<file path="src/rtl/fpu_pkg.sv">
// ---------------------------------------------------------------------------
// fpu_pkg
// Types and constants shared by the FPU adder arbiter and its sub-modules.
//   fpu_state_t : adder status code that travels with every result
//   fpu_tag_t   : {valid, id} entry of the tag pipeline
//   FP32_*      : single-precision field widths
// ---------------------------------------------------------------------------
package fpu_pkg;

  localparam int FP32_EXP_W = 8;
  localparam int FP32_MAN_W = 23;
  localparam int FP32_W     = 1 + FP32_EXP_W + FP32_MAN_W;

  // Default requester count; the tag id field is sized from it, so a top
  // instantiated with a different N_REQ must keep ID_W equal to TAG_ID_W.
  localparam int N_REQ_DEF = 4;
  localparam int TAG_ID_W  = $clog2(N_REQ_DEF);

  typedef enum logic [1:0] {
    OK  = 2'b00,
    NAN = 2'b01,
    INF = 2'b10,
    NUL = 2'b11
  } fpu_state_t;

  typedef struct packed {
    logic                valid;
    logic [TAG_ID_W-1:0] id;
  } fpu_tag_t;

endpackage

</file>
<file path="src/rtl/rr_arbiter.sv">
// ---------------------------------------------------------------------------
// rr_arbiter
// N-wide round-robin priority picker. The search for a winner starts at the
// pointer and wraps; the pointer moves to one past the winner after a grant.
// Ports:
//   clk, rst  : clock, synchronous active-high reset (pointer -> 0)
//   i_req     : raw requests
//   i_mask    : per-requester enable (a request only counts when masked in)
//   o_grant   : one-hot grant, or zero when nothing is eligible
//   o_gid     : index of the granted requester (0 when no grant)
//   o_any     : a grant is being given this cycle
// ---------------------------------------------------------------------------
module rr_arbiter #(
  parameter int N    = 4,
  parameter int ID_W = $clog2(N)
) (
  input  logic            clk,
  input  logic            rst,
  input  logic [N-1:0]    i_req,
  input  logic [N-1:0]    i_mask,
  output logic [N-1:0]    o_grant,
  output logic [ID_W-1:0] o_gid,
  output logic            o_any
);

  logic [ID_W-1:0] r_ptr;
  logic [N-1:0]    w_elig;
  logic [N-1:0]    w_grant;
  logic [ID_W-1:0] w_gid;
  logic            w_any;

  assign w_elig = i_req & i_mask;

  // Walk the requesters in priority order starting at the pointer; the
  // first eligible one wins.
  always_comb begin
    logic [ID_W-1:0] w_idx;
    w_grant = '0;
    w_gid   = '0;
    w_any   = 1'b0;
    w_idx   = '0;
    for (int k = 0; k < N; k++) begin
      w_idx = ID_W'((int'(r_ptr) + k) % N);
      if (!w_any && w_elig[w_idx]) begin
        w_grant[w_idx] = 1'b1;
        w_gid          = w_idx;
        w_any          = 1'b1;
      end
    end
  end

  always_ff @(posedge clk) begin
    if (rst) begin
      r_ptr <= '0;
    end else if (w_any) begin
      r_ptr <= (int'(w_gid) == N - 1) ? '0 : w_gid + ID_W'(1);
    end
  end

  assign o_grant = w_grant;
  assign o_gid   = w_gid;
  assign o_any   = w_any;

endmodule

</file>
<file path="src/rtl/fpu_add_arbiter.sv">
// ---------------------------------------------------------------------------
// fpu_add_arbiter
// Shares one pipelined floating-point adder among N_REQ requesters. A
// round-robin picker, gated by per-requester credit counters, selects one
// operation per cycle; a tag pipeline as deep as the adder carries the
// requester id alongside the operation and steers the result back.
// No arithmetic is done here.
// Ports:
//   clk, rst              : clock, synchronous active-high reset
//   req_vld/req_a/req_b   : per-requester request and operands (packed, i*32)
//   req_rdy               : per-requester grant
//   fpu_a/fpu_b           : registered operands to the adder
//   fpu_arg_vld           : issue strobe to the adder
//   fpu_result/fpu_state  : adder result and status
//   fpu_res_vld           : adder result valid, LATENCY cycles after issue
//   rsp_vld/rsp_id        : response strobe and owning requester
//   rsp_result/rsp_state  : registered copy of the adder result/status
//   busy                  : some requester has an operation in flight
//   err_sync              : sticky flag, adder result and tag disagreed
//
// Handshake: a request transfers in a cycle where req_vld[i] and req_rdy[i]
// are both high; req_rdy[i] depends combinationally on req_vld and is high
// for at most one requester. Responses have no ready: rsp_vld is a one-cycle
// strobe that the requester must take.
// ---------------------------------------------------------------------------
module fpu_add_arbiter
  import fpu_pkg::*;
#(
  parameter int N_REQ   = N_REQ_DEF,
  parameter int LATENCY = 6,
  parameter int MAX_OUT = 2,
  parameter int ID_W    = $clog2(N_REQ)
) (
  input  logic                    clk,
  input  logic                    rst,
  input  logic [N_REQ-1:0]        req_vld,
  input  logic [N_REQ*FP32_W-1:0] req_a,
  input  logic [N_REQ*FP32_W-1:0] req_b,
  output logic [N_REQ-1:0]        req_rdy,
  output logic [FP32_W-1:0]       fpu_a,
  output logic [FP32_W-1:0]       fpu_b,
  output logic                    fpu_arg_vld,
  input  logic [FP32_W-1:0]       fpu_result,
  input  logic [1:0]              fpu_state,
  input  logic                    fpu_res_vld,
  output logic                    rsp_vld,
  output logic [ID_W-1:0]         rsp_id,
  output logic [FP32_W-1:0]       rsp_result,
  output logic [1:0]              rsp_state,
  output logic                    busy,
  output logic                    err_sync
);

  localparam int CNT_W = $clog2(MAX_OUT + 1);

  logic [FP32_W-1:0] w_a [N_REQ];
  logic [FP32_W-1:0] w_b [N_REQ];
  logic [N_REQ-1:0]  w_credit_ok;
  logic [N_REQ-1:0]  w_grant;
  logic [N_REQ-1:0]  w_ret;
  logic [ID_W-1:0]   w_gid;
  logic              w_any;
  logic              w_busy;
  logic              w_rsp_take;
  fpu_tag_t          w_tag_out;

  logic [CNT_W-1:0]  r_cnt [N_REQ];
  logic [FP32_W-1:0] r_fpu_a;
  logic [FP32_W-1:0] r_fpu_b;
  fpu_tag_t          r_issue;
  fpu_tag_t          r_tag [LATENCY];
  logic              r_rsp_vld;
  logic [ID_W-1:0]   r_rsp_id;
  logic [FP32_W-1:0] r_rsp_result;
  fpu_state_t        r_rsp_state;
  logic              r_err;

  genvar g;
  generate
    for (g = 0; g < N_REQ; g++) begin : g_req
      assign w_a[g]         = req_a[g*FP32_W +: FP32_W];
      assign w_b[g]         = req_b[g*FP32_W +: FP32_W];
      assign w_credit_ok[g] = (r_cnt[g] < CNT_W'(MAX_OUT));
      // A tag leaving the pipeline returns its credit whether or not the
      // adder produced a matching result, so a lost result cannot leak it.
      assign w_ret[g]       = w_tag_out.valid && (w_tag_out.id == TAG_ID_W'(g));
    end
  endgenerate

  rr_arbiter #(
    .N    (N_REQ),
    .ID_W (ID_W)
  ) u_rr (
    .clk     (clk),
    .rst     (rst),
    .i_req   (req_vld),
    .i_mask  (w_credit_ok),
    .o_grant (w_grant),
    .o_gid   (w_gid),
    .o_any   (w_any)
  );

  assign req_rdy = w_grant;

  // Issue stage: operands are captured on a grant and held otherwise. The
  // issue tag travels with fpu_arg_vld and feeds the tag pipeline, so the
  // last stage lines up with the cycle the adder raises fpu_res_vld.
  always_ff @(posedge clk) begin
    if (rst) begin
      r_fpu_a <= '0;
      r_fpu_b <= '0;
      r_issue <= '0;
    end else begin
      r_issue.valid <= w_any;
      r_issue.id    <= w_gid;
      if (w_any) begin
        r_fpu_a <= w_a[w_gid];
        r_fpu_b <= w_b[w_gid];
      end
    end
  end

  always_ff @(posedge clk) begin
    if (rst) begin
      for (int i = 0; i < LATENCY; i++) r_tag[i] <= '0;
    end else begin
      r_tag[0] <= r_issue;
      for (int i = 1; i < LATENCY; i++) r_tag[i] <= r_tag[i-1];
    end
  end

  assign w_tag_out  = r_tag[LATENCY-1];
  assign w_rsp_take = w_tag_out.valid & fpu_res_vld;

  // A result without a tag, or a tag without a result, is dropped and
  // flagged; only the matched case produces a response.
  always_ff @(posedge clk) begin
    if (rst) begin
      r_rsp_vld    <= 1'b0;
      r_rsp_id     <= '0;
      r_rsp_result <= '0;
      r_rsp_state  <= OK;
      r_err        <= 1'b0;
    end else begin
      r_rsp_vld <= w_rsp_take;
      if (w_rsp_take) begin
        r_rsp_id     <= w_tag_out.id;
        r_rsp_result <= fpu_result;
        r_rsp_state  <= fpu_state_t'(fpu_state);
      end
      r_err <= r_err | (w_tag_out.valid ^ fpu_res_vld);
    end
  end

  // Grant and return for the same requester in one cycle cancel out.
  always_ff @(posedge clk) begin
    for (int i = 0; i < N_REQ; i++) begin
      if (rst) begin
        r_cnt[i] <= '0;
      end else begin
        r_cnt[i] <= r_cnt[i] + CNT_W'(w_grant[i]) - CNT_W'(w_ret[i]);
      end
    end
  end

  always_comb begin
    w_busy = 1'b0;
    for (int i = 0; i < N_REQ; i++) w_busy = w_busy | (r_cnt[i] != '0);
  end

  assign fpu_a       = r_fpu_a;
  assign fpu_b       = r_fpu_b;
  assign fpu_arg_vld = r_issue.valid;
  assign rsp_vld     = r_rsp_vld;
  assign rsp_id      = r_rsp_id;
  assign rsp_result  = r_rsp_result;
  assign rsp_state   = r_rsp_state;
  assign busy        = w_busy;
  assign err_sync    = r_err;

endmodule

</file>
<file path="config.mk">
export PLATFORM = ihp-sg13g2
export DESIGN_NAME = fpu_add_arbiter
export DESIGN_NICKNAME = d
export VERILOG_FILES = /design/src/rtl/fpu_pkg.sv /design/src/rtl/rr_arbiter.sv /design/src/rtl/fpu_add_arbiter.sv
export SDC_FILE = /design/constraint.sdc
export NUM_CORES = 1
export LEC_CHECK = 0
export BUFFER_PORTS_ARGS = -buffer_cell sg13g2_buf_2
export CORE_MARGIN = 20
export CORE_UTILIZATION = 30
export DETAILED_ROUTE_END_ITERATION = 8
export MAX_ROUTING_LAYER = Metal4
export PLACE_DENSITY = 0.65
export SLEW_MARGIN = 40
export SYNTH_ARGS = -nofsm -noshare
export SYNTH_HDL_FRONTEND = slang
export SYNTH_HIERARCHICAL = 1
export SYNTH_SLANG_ARGS = --single-unit
</file>
<file path="constraint.sdc">
create_clock -name clk -period 1.45 [get_ports clk]
set_input_delay 0.145 -clock clk [delete_from_list [all_inputs] [get_ports clk]]
set_output_delay 0.145 -clock clk [all_outputs]
set_load 0.1 [all_outputs]
</file>
==> results.md, run 1 <==
- Result of the run: finished, violations left
- Violated checks: fanout limit, setup timing
- Slew HR: 89.8%
- DRC viols: 0
- Critical path cell sequence: inv_2 -> and2_2 -> a22oi_1 -> nor4_2 -> buf_4 -> buf_16 -> and2_2 -> buf_16
- Data arrival at the endpoint of the critical path: 1410 ps
- IO Port Bufs: 404
- Wire length on Metal4: 769 µm
- Count of buffer and inverter cells on the critical path: 4
- Minimum clock period: 1550 ps
- Required @ worst endpoint: 1310 ps
- Type of element launching the critical path: flop
- TritonCTS clock tree: built
- Most used cells in the layout excluding fill and tap cells: 418 x buf_2, 133 x tiehi, 129 x dfrbpq_1
- H-Tree Level Count: 5
- Critical-path maximum fanout: 3
- Flip-flop and latch count after synthesis: 133
- Die ar.: 62900 µm²
- Post-DP HPWL: 32700 µm
- Number of different library cells in the post-synthesis netlist: 33
- Metal4 Track Usage GR: 0%
- # nets final: 1689
- Netlist Area Pre-Place: 13300 µm²
- Area Growth Syn to Fin: 66.1%
- Largest net degree at the start of global routing: 17
- Multi-input logic area: 6380 µm²
- Total overflow reported by the global router: 0
- Worst setup skew after layout: 9.51 ps
- Gp weighted congestion: 0.838
- First-iteration detailed-routing DRC count: 246
- Family with the most delay on the worst path: simple AND/OR/NAND/NOR gates
- Most common library cell in the layout ignoring fill and taps: buf_2
- Mean instance size in the synthesized netlist: 20.0 µm²
- Synthesized-area fraction occupied by and/or/nand/nor cells: 16.9%
- XOR/XNOR share of the synthesized area: 0.872%
- Metal2 Resource Use GR: 20.2%
- Initial core utilization: 30.5%
- Max-fanout violation count: 1
- Setup slack of the critical path after layout: -101 ps
- MaxCap Viol Count: 0
- Multiplexer share of the synthesized area: 18.6%
- Ratio of final minimum period to clock period: 107%
- Count of antenna-violating nets left after detailed routing: 0
- Endpoint type of the worst setup path: output port
- Number of placement rows: 55
- Number of clock sinks seen by CTS: 133
- Routed wire length: 42200 µm
- Main combinational cell family by area after synthesis: multiplexers
- Pin slew with the least headroom to its limit: 255 ps
- Total chip power: 14600 µW
- Total leakage power: 1.54 µW
- Vias in the first global route: 7582
- Worst skew pair latency: 370 ps
- Fin. max-slew vios: 0
- CTS Root Cell: buf_8
- Setup TNS after final layout: -3620 ps
- Total Metal3 wirelength after detailed routing: 19500 µm
- Share of post-route cells with drive strength above 1: 43.7%
- Maximum frequency from static timing analysis: 645 MHz
- Fraction of the mapped netlist area in compound gates: 8.61%
- Buffers from clock root to sink, at most: 3
- Yosys warning total: 4
- Metal2 wire length: 21900 µm
- Die extent in x: 251 µm
- Final setup vio count: 62
- Number of diodes added for antenna fixing: 0
- IR Drop Worst-Case VDD: 9.69 mV
- Average wire length per cell after detail routing: 30.2 µm
- FF/Latch Area: 6520 µm²
- Wire length of the first global-routing pass: 58700 µm
- Number of hold-slack violations in the final timing report: 0
- Via Count: 7220
- Number of antenna violations at the first check in global routing: 0
- Tap cell instance count: 0
- Kind of critical path: reg2out
- Area of the core: 43700 µm²
- Y dimension of the die: 251 µm
- Total CTS buffers: 49
- Highest-delay cell along the critical path: dfrbpq_2
- Seq/Total Area, Yosys: 48.9%
- Unrepaired setup endpoints after global routing: true
- Cell area power density: 658 nW/µm²
- Drt pass-1 iters: 4
- Via/cell ratio: 5.18
- Final-layout fill cell count: 2449
- Path category of the worst min-delay check: in2reg
- Busiest layer in global routing: Metal2
- # IOs: 405
- Count of mapped cells out of synthesis: 666
- Clk slew on worst S/H paths: 30 ps
- Routing usage on Metal3: 14.2%
- Max stage delay on crit path: 180 ps
- All-Layer GR Usage: 11.7%
==> stage by stage <==
stage / instances / hold slack (ps) / setup WS (ps) / cell area [µm²] / util [%]
after detailed placement: 1255 / 250 / -77.2 / 18400 / 42.1
after floorplan: 797 / 201 / -6.67 / 14300 / -
after CTS: 1367 / 75.0 / -88.0 / 21000 / 48.0
after global placement: 1255 / 248 / -54.9 / 18400 / 42.1
final: 1395 / 95.0 / -101 / 22100 / 50.6
after global routing: 1395 / 95.7 / -166 / 22100 / 50.6
==> cells by family (layout without fill, tap and decap cells) <==
| family | count (synthesis) | after routing |
|---|---|---|
| flops | 133 | 133 |
| simple gates | 274 | 274 |
| mux | 66 | 66 |
| other cells | 2 | 133 |
| buf+inv | 61 | 659 |
| xor+xnor | 8 | 8 |
| compound gates | 122 | 122 |
==> worst register-to-register path, stage delays in order (launching register included) <==
cell,delay (ps)
dfrbpq_2,180
inv_2,30
and2_2,110
a22oi_1,100
nor4_2,150
buf_4,160
buf_8,80
buf_16,80
buf_16,80
buf_16,80
mux4_1,260
a21oi_2,80
nor2_1,40
==> final timing paths <==
| kind | from | end | slack (ps) | cells after the start |
|---|---|---|---|---|
| worst max-delay path | r_cnt[1][1] | req_rdy[3] | -100 | 8 |
| worst min-delay path | fpu_res_vld | err_sync | 90 | 4 |
| worst max register to register | r_cnt[1][1] | fpu_a[10] | -100 | 12 |
| worst min register to register | r_tag[3][2] | r_tag[4][2] | 250 | 1 |
==> cell usage after synthesis <==
cell / instances / area share (%)
buf_1: 24 / 1.3
or2_1: 1 / 0.068
nor4_1: 2 / 0.16
buf_16: 6 / 2.0
nor3_1: 4 / 0.27
nand2_1: 79 / 4.3
and2_2: 1 / 0.082
buf_4: 5 / 0.54
nand3_1: 9 / 0.61
a21oi_1: 104 / 7.1
tiehi: 2 / 0.11
mux4_1: 64 / 18
inv_1: 6 / 0.25
nand4_1: 1 / 0.082
mux2_1: 2 / 0.27
a21o_1: 3 / 0.29
xor2_1: 1 / 0.11
nand2_2: 1 / 0.082
buf_2: 15 / 1.0
dfrbpq_1: 133 / 49
o21ai_1: 7 / 0.48
a21oi_2: 3 / 0.33
or3_1: 3 / 0.29
buf_8: 5 / 0.89
a22oi_1: 4 / 0.33
nor4_2: 1 / 0.16
a221oi_1: 1 / 0.11
nand3b_1: 3 / 0.29
or2_2: 1 / 0.082
and2_1: 4 / 0.27
xnor2_1: 7 / 0.76
nor2b_1: 88 / 6.0
nor2_1: 76 / 4.1
==> what timing repair did <==
action                                 CTS  global route
pin swaps                               10            24
setup endpoints to repair               57            72
endpoints found under the hold margin   34             0
setup buffers                           26            31
hold buffers                            34             0
gates resized for setup                 37           124
==> report_power, final <==
part | internal [µW] | switching, µW
registers | 5400 | 118
clock network | 3280 | 1400
logic | 2200 | 2170
total | 10900 | 3690
==> layout make-up <==
cell class	instances	area share [%]
Inverter	6	0.213
Timing Repair Buffer	599	30.2
Tie cell	133	4.36
Clock inverter	5	0.123
Clock buffer	49	6.80
Sequential cell	133	29.5
Multi-Input combinational cell	470	28.8
==> routing by layer <==
metal   vias up  share of wire (%)
Metal1     3837                  -
Metal2     3260                 52
Metal3      123                 46
Metal4        0                1.8
Metal5        -                  0
==> sequential cells by signal (all words and copies together), names as in the netlist, 2 cells and up <==
register	flops
r_cnt	8
rsp_id	2
fpu_a	32
fpu_b	32
rsp_state	2
r_issue	2
r_tag	18
u_rr/r_ptr	2
rsp_result	32
(Power assumes the default switching activity.)
==> run 2, diff against run 1 <==
Settings changed: CTS_BUF_LIST from default to sg13g2_buf_4 sg13g2_buf_8, RECOVER_POWER from default to 50.
==> run 2 against run 1 <==
The run still ends with fanout limit, setup timing unresolved. Final cell count decreased by 3.2%. Fmax increased by 2.9%. Clock skew shrank 4.0 ps. Clock-buffer cell count is the same. Largest power group unchanged. Flip-flop and latch count is the same. Die area unchanged. Core utilization shrank 2.5 points. Cell area decreased by 4.9%. Clock power fell by 20%. Wire length shrank 2.7%. Register-to-register slack better by 40 ps.
==> results.md, run 2 (synthesis gave the netlist of run 1 again) <==
- Hold Crit Depth: 3 (-1)
- TritonCTS clock tree: built
- Gp weighted congestion: 0.838 (unchanged)
- Total leakage power: 1.58 µW (+2.1%)
- Required @ worst endpoint: 1620 ps (+310 ps)
- Type of element launching the critical path: flop
- # IOs: 405 (unchanged)
- Unrepaired setup endpoints after global routing: true
- Area Growth Syn to Fin: 57.9%
- Die extent in x: 251 µm (unchanged)
- Number of hold-slack violations in the final timing report: 0 (unchanged)
- Critical register-to-register path startpoint: r_cnt[1][1]
- Buffers from clock root to sink, at most: 3 (unchanged)
- Minimum clock period: 1510 ps (-43.3 ps)
- Vias in the first global route: 7443 (-1.8%)
- Kind of critical path: reg2reg
- Routing usage on Metal3: 14.1% (-0.10 points)
- Worst setup skew after layout: 5.50 ps (-4.01 ps)
- Drt pass-1 iters: 4 (unchanged)
- Via Count: 7001 (-3.0%)
- Initial core utilization: 30.5% (unchanged)
- Path category of the worst min-delay check: in2reg
- Cell area power density: 639 nW/µm² (-2.9%)
- R2R setup slack: -60 ps (+40 ps)
- Total overflow reported by the global router: 0 (unchanged)
- Crit path top cell by count: and2_2
- Placed cell areas: 18400 µm² (unchanged)
- Number of antenna violations at the first check in global routing: 0 (unchanged)
- Critical path cell sequence: inv_2 -> and2_2 -> a22oi_1 -> nor4_2 -> buf_4 -> buf_16 -> and2_2 -> buf_1 -> nand3_1 -> a21o_1 -> a21oi_2
- Highest-delay cell along the critical path: dfrbpq_2
- Violated checks: fanout limit, setup timing
- Routed wire length: 41000 µm (-2.7%)
- Min-Delay Startpoint: fpu_result[23]
- Pin slew with the least headroom to its limit: 474 ps (+219 ps)
- Number of cells on the worst reg-to-reg path: 11 (-1)
- CTS Root Cell: buf_8
- First-iteration detailed-routing DRC count: 223 (-9.3%)
- Result of the run: finished, violations left
- Max stage delay on crit path: 180 ps (about the same)
- Number of diodes added for antenna fixing: 0 (unchanged)
- IR Drop Worst-Case VDD: 8.78 mV (-9.5%)
- Most used cells in the layout excluding fill and tap cells: 341 x buf_2, 154 x buf_1, 133 x tiehi
- Critical-path maximum fanout: 3 (unchanged)
- Cell Count, Final, Fillers Out: 1351 (-3.2%)
- Max-fanout violation count: 1 (unchanged)
- Maximum frequency from static timing analysis: 663 MHz (+2.9%)
- Total CTS buffers: 49 (unchanged)
- Number of placement rows: 55 (unchanged)
- H-Tree Level Count: 5 (unchanged)
- Metal2 Resource Use GR: 19.2% (-0.94 points)
- Data arrival at the endpoint of the critical path: 1680 ps (+270 ps)
- Fin. max-slew vios: 0 (unchanged)
- Y dimension of the die: 251 µm (unchanged)
- Largest net degree at the start of global routing: 17 (unchanged)
- Setup slack of the critical path after layout: -57.2 ps (+43.3 ps)
- Wire length of the first global-routing pass: 57100 µm (-2.8%)
- Most common library cell in the layout ignoring fill and taps: buf_2
- Ratio of final minimum period to clock period: 104% (-3.0 points)
- Busiest layer in global routing: Metal2
- Final worst hold slack: 28.0 ps (-67.0 ps)
- Slew HR: 81.1% (-8.7 points)
- Via/cell ratio: 5.18 (+0.12%)
- Worst skew pair latency: 300 ps (-70 ps)
- Clk slew on worst S/H paths: 30 ps (about the same)
- Metal4 Track Usage GR: 0% (unchanged)
- Number of clock sinks seen by CTS: 133 (unchanged)
- # nets final: 1645 (-2.6%)
- Post-DP HPWL: 32700 µm (unchanged)
- Final setup vio count: 39 (-37%)
- Average wire length per cell after detail routing: 30.3 µm (+0.42%)
- Family with the most delay on the worst path: simple AND/OR/NAND/NOR gates
- Summed area of non-filler cells in the final layout: 21000 µm² (-4.9%)
- Die ar.: 62900 µm² (unchanged)
- MaxCap Viol Count: 0 (unchanged)
- Worst Hold Path EP: rsp_result[23]
- Critical R2R Capture: r_cnt[3][1]
- Count of buffer and inverter cells on the critical path: 4 (unchanged)
- IO Port Bufs: 404 (unchanged)
- Count of antenna-violating nets left after detailed routing: 0 (unchanged)
- Placed cells: 1255 (unchanged)
- Share of post-route cells with drive strength above 1: 38.9% (-4.7 points)
- All-Layer GR Usage: 11.4% (-0.33 points)
- Area of the core: 43700 µm² (unchanged)
- Endpoint type of the worst setup path: flop
- Tap cell instance count: 0 (unchanged)
- DRC viols: 0 (unchanged)
==> run 2: changes by cell type in the layout (fill, tap and decap cells not counted), moves of 7 or more <==
| cell | before | now |
|---|---|---|
| buf_2 | 418 | 341 |
| buf_8 | 61 | 68 |
| buf_16 | 37 | 22 |
| buf_1 | 96 | 154 |
| dlygate4sd3_1 | 34 | 15 |
==> run 2: worst max path at each step <==
stage                     start           to  slack (ps)  cells after the start
floorplan           r_cnt[0][1]  r_cnt[2][1]          -7                      8
detailed placement   req_vld[1]    fpu_a[28]         -80                     10
global route        r_cnt[1][1]   req_rdy[3]        -150                      8
global placement     req_vld[1]    fpu_a[10]         -50                     11
CTS                 r_cnt[1][1]   req_rdy[3]         -40                      9
finish              r_cnt[1][1]  r_cnt[3][1]         -60                     11
==> run 2: where the power goes <==
part | internal (µW) | switching, µW | total (µW)
Combinational | 2070 | 2140 | 4210
Sequential | 5400 | 111 | 5510
Clock | 2480 | 1250 | 3730
Total | 9940 | 3510 | 13500
==> run 2: layer usage <==
layer / share of wire, % / vias to the layer above / routed length [µm]
Metal3: 47 / 99 / 19200
Metal2: 52 / 3148 / 21200
Metal1: - / 3754 / -
Metal5: 0 / - / 0
Metal4: 1.4 / 0 / 580
==> run 2: repair_timing <==
action / in CTS / in global routing
endpoints found under the setup margin: 54 / 70
setup buffers: 23 / 14
hold buffers: 11 / 4
hold endpoints to repair: 11 / 4
resized for setup: 30 / 110
pin swaps: 8 / 26
==> run 2: final cells by class <==
cell class / instances / area, µm²
clock buffers: 49 / 1160
clock inverters: 5 / 27.2
fillers: 2561 / 22700
inverters: 6 / 39.9
multi-input cells: 470 / 6370
flip-flops and latches: 133 / 6520
tie cells: 133 / 965
repair buffers: 555 / 5960
==> run 2: metrics by stage <==
| step | total power [µW] | utilization, % | worst slack [ps] | TNS, ps |
|---|---|---|---|---|
| 6_report | 13500 | 48.1 | -57.2 | -945 |
| 5_1_grt | 13900 | 48.1 | -152 | -5330 |
| 4_1_cts | 13200 | 46.2 | -36.7 | -115 |
| 3_5_place_dp | 9140 | 42.1 | -77.2 | -1720 |
| 3_3_place_gp | 9100 | 42.1 | -54.9 | -1060 |
| 2_1_floorplan | 8190 | - | -6.67 | -6.67 |
==> run 2: worst reg2reg max path: cells and delay by family (launching register included) <==
kind / cells / stage delay (ps)
AO/OA/AOI/OAI: 3 / 300
buffers and inverters: 4 / 380
flip-flops: 1 / 180
AND/OR/NAND/NOR: 4 / 530
==> run 3, diff against run 2 <==
Settings changed: CORE_UTILIZATION 30 to 44, PLACE_DENSITY 0.65 to 0.87.
==> run 3 against run 2 <==
Cell area shrank 5.5%. The run still ends with fanout limit, setup timing unresolved. Global-route usage grew 3.6 points. Register-to-register slack gained 30 ps. Flip-flop and latch count is the same. Combinational power shrank 12%. Hold slack lost 5.4 ps. Largest cell class unchanged. Largest power group unchanged. Clock-buffer cell count is the same. Critical path type unchanged. Power shrank 4.3%. Worst setup slack gained 34 ps. Sequential share of layout area grew 1.8 points. Wire length shrank 6.7%. Non-clock buffer count shrank 37.
==> results.md, run 3 (synthesis gave the netlist of run 1 again) <==
- Result of the run: finished, violations left
- Violated checks: fanout limit, setup timing
- Crit path top cell by count: buf_8
- Count of antenna-violating nets left after detailed routing: 0 (unchanged)
- Family with the most delay on the worst path: simple AND/OR/NAND/NOR gates
- Initial core utilization: 45.1% (+15 points)
- Worst setup skew after layout: 7.14 ps (+1.65 ps)
- All-Layer GR Usage: 14.9% (+3.6 points)
- Count of buffer and inverter cells on the critical path: 5 (+1)
- DRC viols: 0 (unchanged)
- Area of the core: 29600 µm² (-32%)
- Post-placement setup slack: -71.9 ps (+5.25 ps)
- Min-Delay Startpoint: fpu_result[9]
- Cell area power density: 647 nW/µm² (+1.3%)
- Highest-delay cell along the critical path: dfrbpq_2
- Most used cells in the layout excluding fill and tap cells: 344 x buf_2, 138 x buf_1, 133 x tiehi
- Fin. max-slew vios: 0 (unchanged)
- Setup slack of the critical path after layout: -23.0 ps (+34.2 ps)
- Worst skew pair latency: 300 ps (about the same)
- Y dimension of the die: 214 µm (-15%)
- Number of clock sinks seen by CTS: 133 (unchanged)
- Gp weighted congestion: 0.818 (-2.4%)
- Post-DP HPWL: 31500 µm (-3.8%)
- Critical path cell sequence: inv_2 -> nand3_1 -> a22oi_1 -> nor4_2 -> buf_8 -> buf_16 -> and2_2 -> buf_2 -> buf_8 -> or3_1 -> a21o_1 -> a21oi_2
- Number of placement rows: 45 (-18%)
- Drt pass-1 iters: 4 (unchanged)
- IO Port Bufs: 404 (unchanged)
- Part of the total power dissipated in combinational logic: 28.7% (-2.6 points)
- Largest net degree at the start of global routing: 17 (unchanged)
- # nets final: 1608 (-2.2%)
- Data arrival at the endpoint of the critical path: 1640 ps (-40 ps)
- Most common library cell in the layout ignoring fill and taps: buf_2
- # IOs: 405 (unchanged)
- Vias in the first global route: 7394 (-0.66%)
- H-Tree Level Count: 5 (unchanged)
- Required @ worst endpoint: 1620 ps (about the same)
- Net Switching: 3300 µW (-6.1%)
- Type of element launching the critical path: flop
- Clk slew on worst S/H paths: 20 ps (about the same)
- Total leakage power: 0.766 µW (-51%)
- Final setup vio count: 3 (-92%)
- TritonCTS clock tree: built
- P_int: 9570 µW (-3.7%)
- Launching element of the worst setup path: r_cnt[0][1]
- Max-fanout violation count: 1 (unchanged)
- MaxCap Viol Count: 0 (unchanged)
- Die extent in x: 214 µm (-15%)
- Total chip power: 12900 µW (-4.3%)
- Number of hold-slack violations in the final timing report: 0 (unchanged)
- IR Drop Worst-Case VDD: 7.97 mV (-9.2%)
- Util after Layout: 67.2% (+19 points)
- Total CTS buffers: 49 (unchanged)
- Number of diodes added for antenna fixing: 0 (unchanged)
- Buffers from clock root to sink, at most: 3 (unchanged)
- Tap cell instance count: 0 (unchanged)
- Wire length on Metal4: 740 µm (+28%)
- Routed wire length: 38200 µm (-6.7%)
- Total overflow reported by the global router: 0 (unchanged)
- Maximum frequency from static timing analysis: 679 MHz (+2.3%)
- Area Growth Syn to Fin: 49.2%
- Critical-path maximum fanout: 4 (+1)
- First-iteration detailed-routing DRC count: 373 (+67%)
- Sequential group share of total power: 42.9% (+1.9 points)
- Max stage delay on crit path: 190 ps (about the same)
- Total Metal3 wirelength after detailed routing: 16400 µm (-15%)
- Endpoint type of the worst setup path: flop
- Metal2 wire length: 21100 µm (-0.51%)
- CTS Root Cell: buf_8
- Path category of the worst min-delay check: in2reg
- Minimum clock period: 1470 ps (-34.2 ps)
- Share of post-route cells with drive strength above 1: 35.4% (-3.5 points)
- Pin slew with the least headroom to its limit: 450 ps (-24.1 ps)
- Slew HR: 82.1% (+0.96 points)
- Die ar.: 45800 µm² (-27%)
- Unrepaired setup endpoints after global routing: true
- Clock network fraction of total power: 28.4% (+0.6 points)
- Ratio of final minimum period to clock period: 102% (-2.4 points)
- Average wire length per cell after detail routing: 29.1 µm (-4.1%)
- Kind of critical path: reg2reg
- Via/cell ratio: 5.32 (+2.7%)
- Critical register-to-register path startpoint: r_cnt[0][1]
- Via Count: 6992 (-0.13%)
- Wire length of the first global-routing pass: 55200 µm (-3.3%)
- Number of antenna violations at the first check in global routing: 0 (unchanged)
- Switching part of the total: 25.6% (-0.47 points)
run 3: cell types whose count changed in the layout (fill, tap and decap cells not counted), moves of 2 or more:
cell / change
a21oi_1: +41
a21oi_2: -41
buf_1: -16
buf_16: -15
buf_2: +3
dlygate4sd3_1: -11
inv_2: -2
nor2_1: +11
nor2_2: -11
run 3: final cells by class:
type | instances | area, µm²
Multi-Input combinational cell | 470 | 6110
Tie cell | 133 | 965
Inverter | 6 | 41.7
Timing Repair Buffer | 518 | 5050
Clock buffer | 49 | 1160
Sequential cell | 133 | 6520
Clock inverter | 5 | 27.2
Fill cell | 1404 | 9680
run 3: power groups by stage:
| stage | logic (µW) | registers (µW) | clock network (µW) |
|---|---|---|---|
| after floorplan | 1740 | 6460 | 0 |
| after global routing | 3850 | 5540 | 3900 |
| after detailed placement | 3490 | 5550 | 0 |
| final | 3690 | 5520 | 3660 |
| after CTS | 3600 | 5520 | 3710 |
| after global placement | 3420 | 5540 | 0 |
run 3: through the flow:
stage               std cells  TNS (ps)  hold slack (ps)  instance area [µm²]
floorplan                 797     -6.67              201                14300
global placement         1239     -46.1              248                18200
detailed placement       1239      -721              252                18200
CTS                      1303      -120             1.87                19700
global route             1314     -2560             1.20                19900
finish                   1314     -53.6             22.6                19900
run 3: path summary, 6_finish.rpt:
path	cells past startpoint	to	slack, ps
hold / removal	3	rsp_result[9]	20
setup / recovery	12	r_cnt[3][1]	-20
setup reg to reg	12	r_cnt[3][1]	-20
hold reg to reg	1	r_tag[5][2]	250
run 3: worst reg2reg max path: stages (launching register included):
cell and delay [ps]:
dfrbpq_2 190, inv_2 50, nand3_1 110, a22oi_1 140, nor4_2 70, buf_8 90
buf_16 70, and2_2 90, buf_2 80, buf_8 80, or3_1 170, a21o_1 150
a21oi_2 60
run 3: repair_timing:
| action | CTS | global route |
|---|---|---|
| gates resized for setup | 30 | 33 |
| endpoints found under the setup margin | 54 | 69 |
| hold buffers | 2 | 2 |
| hold endpoints to repair | 2 | 2 |
| pin swaps | 9 | 10 |
| setup buffers | 9 | 9 |
run 3: layer usage:
metal	global-route usage, %	vias to the layer above	share of wire, %
Metal5	-	-	0
Metal4	0.107	0	1.9
Metal3	16.7	145	43
Metal2	27.5	3181	55
Metal1	-	3666	-
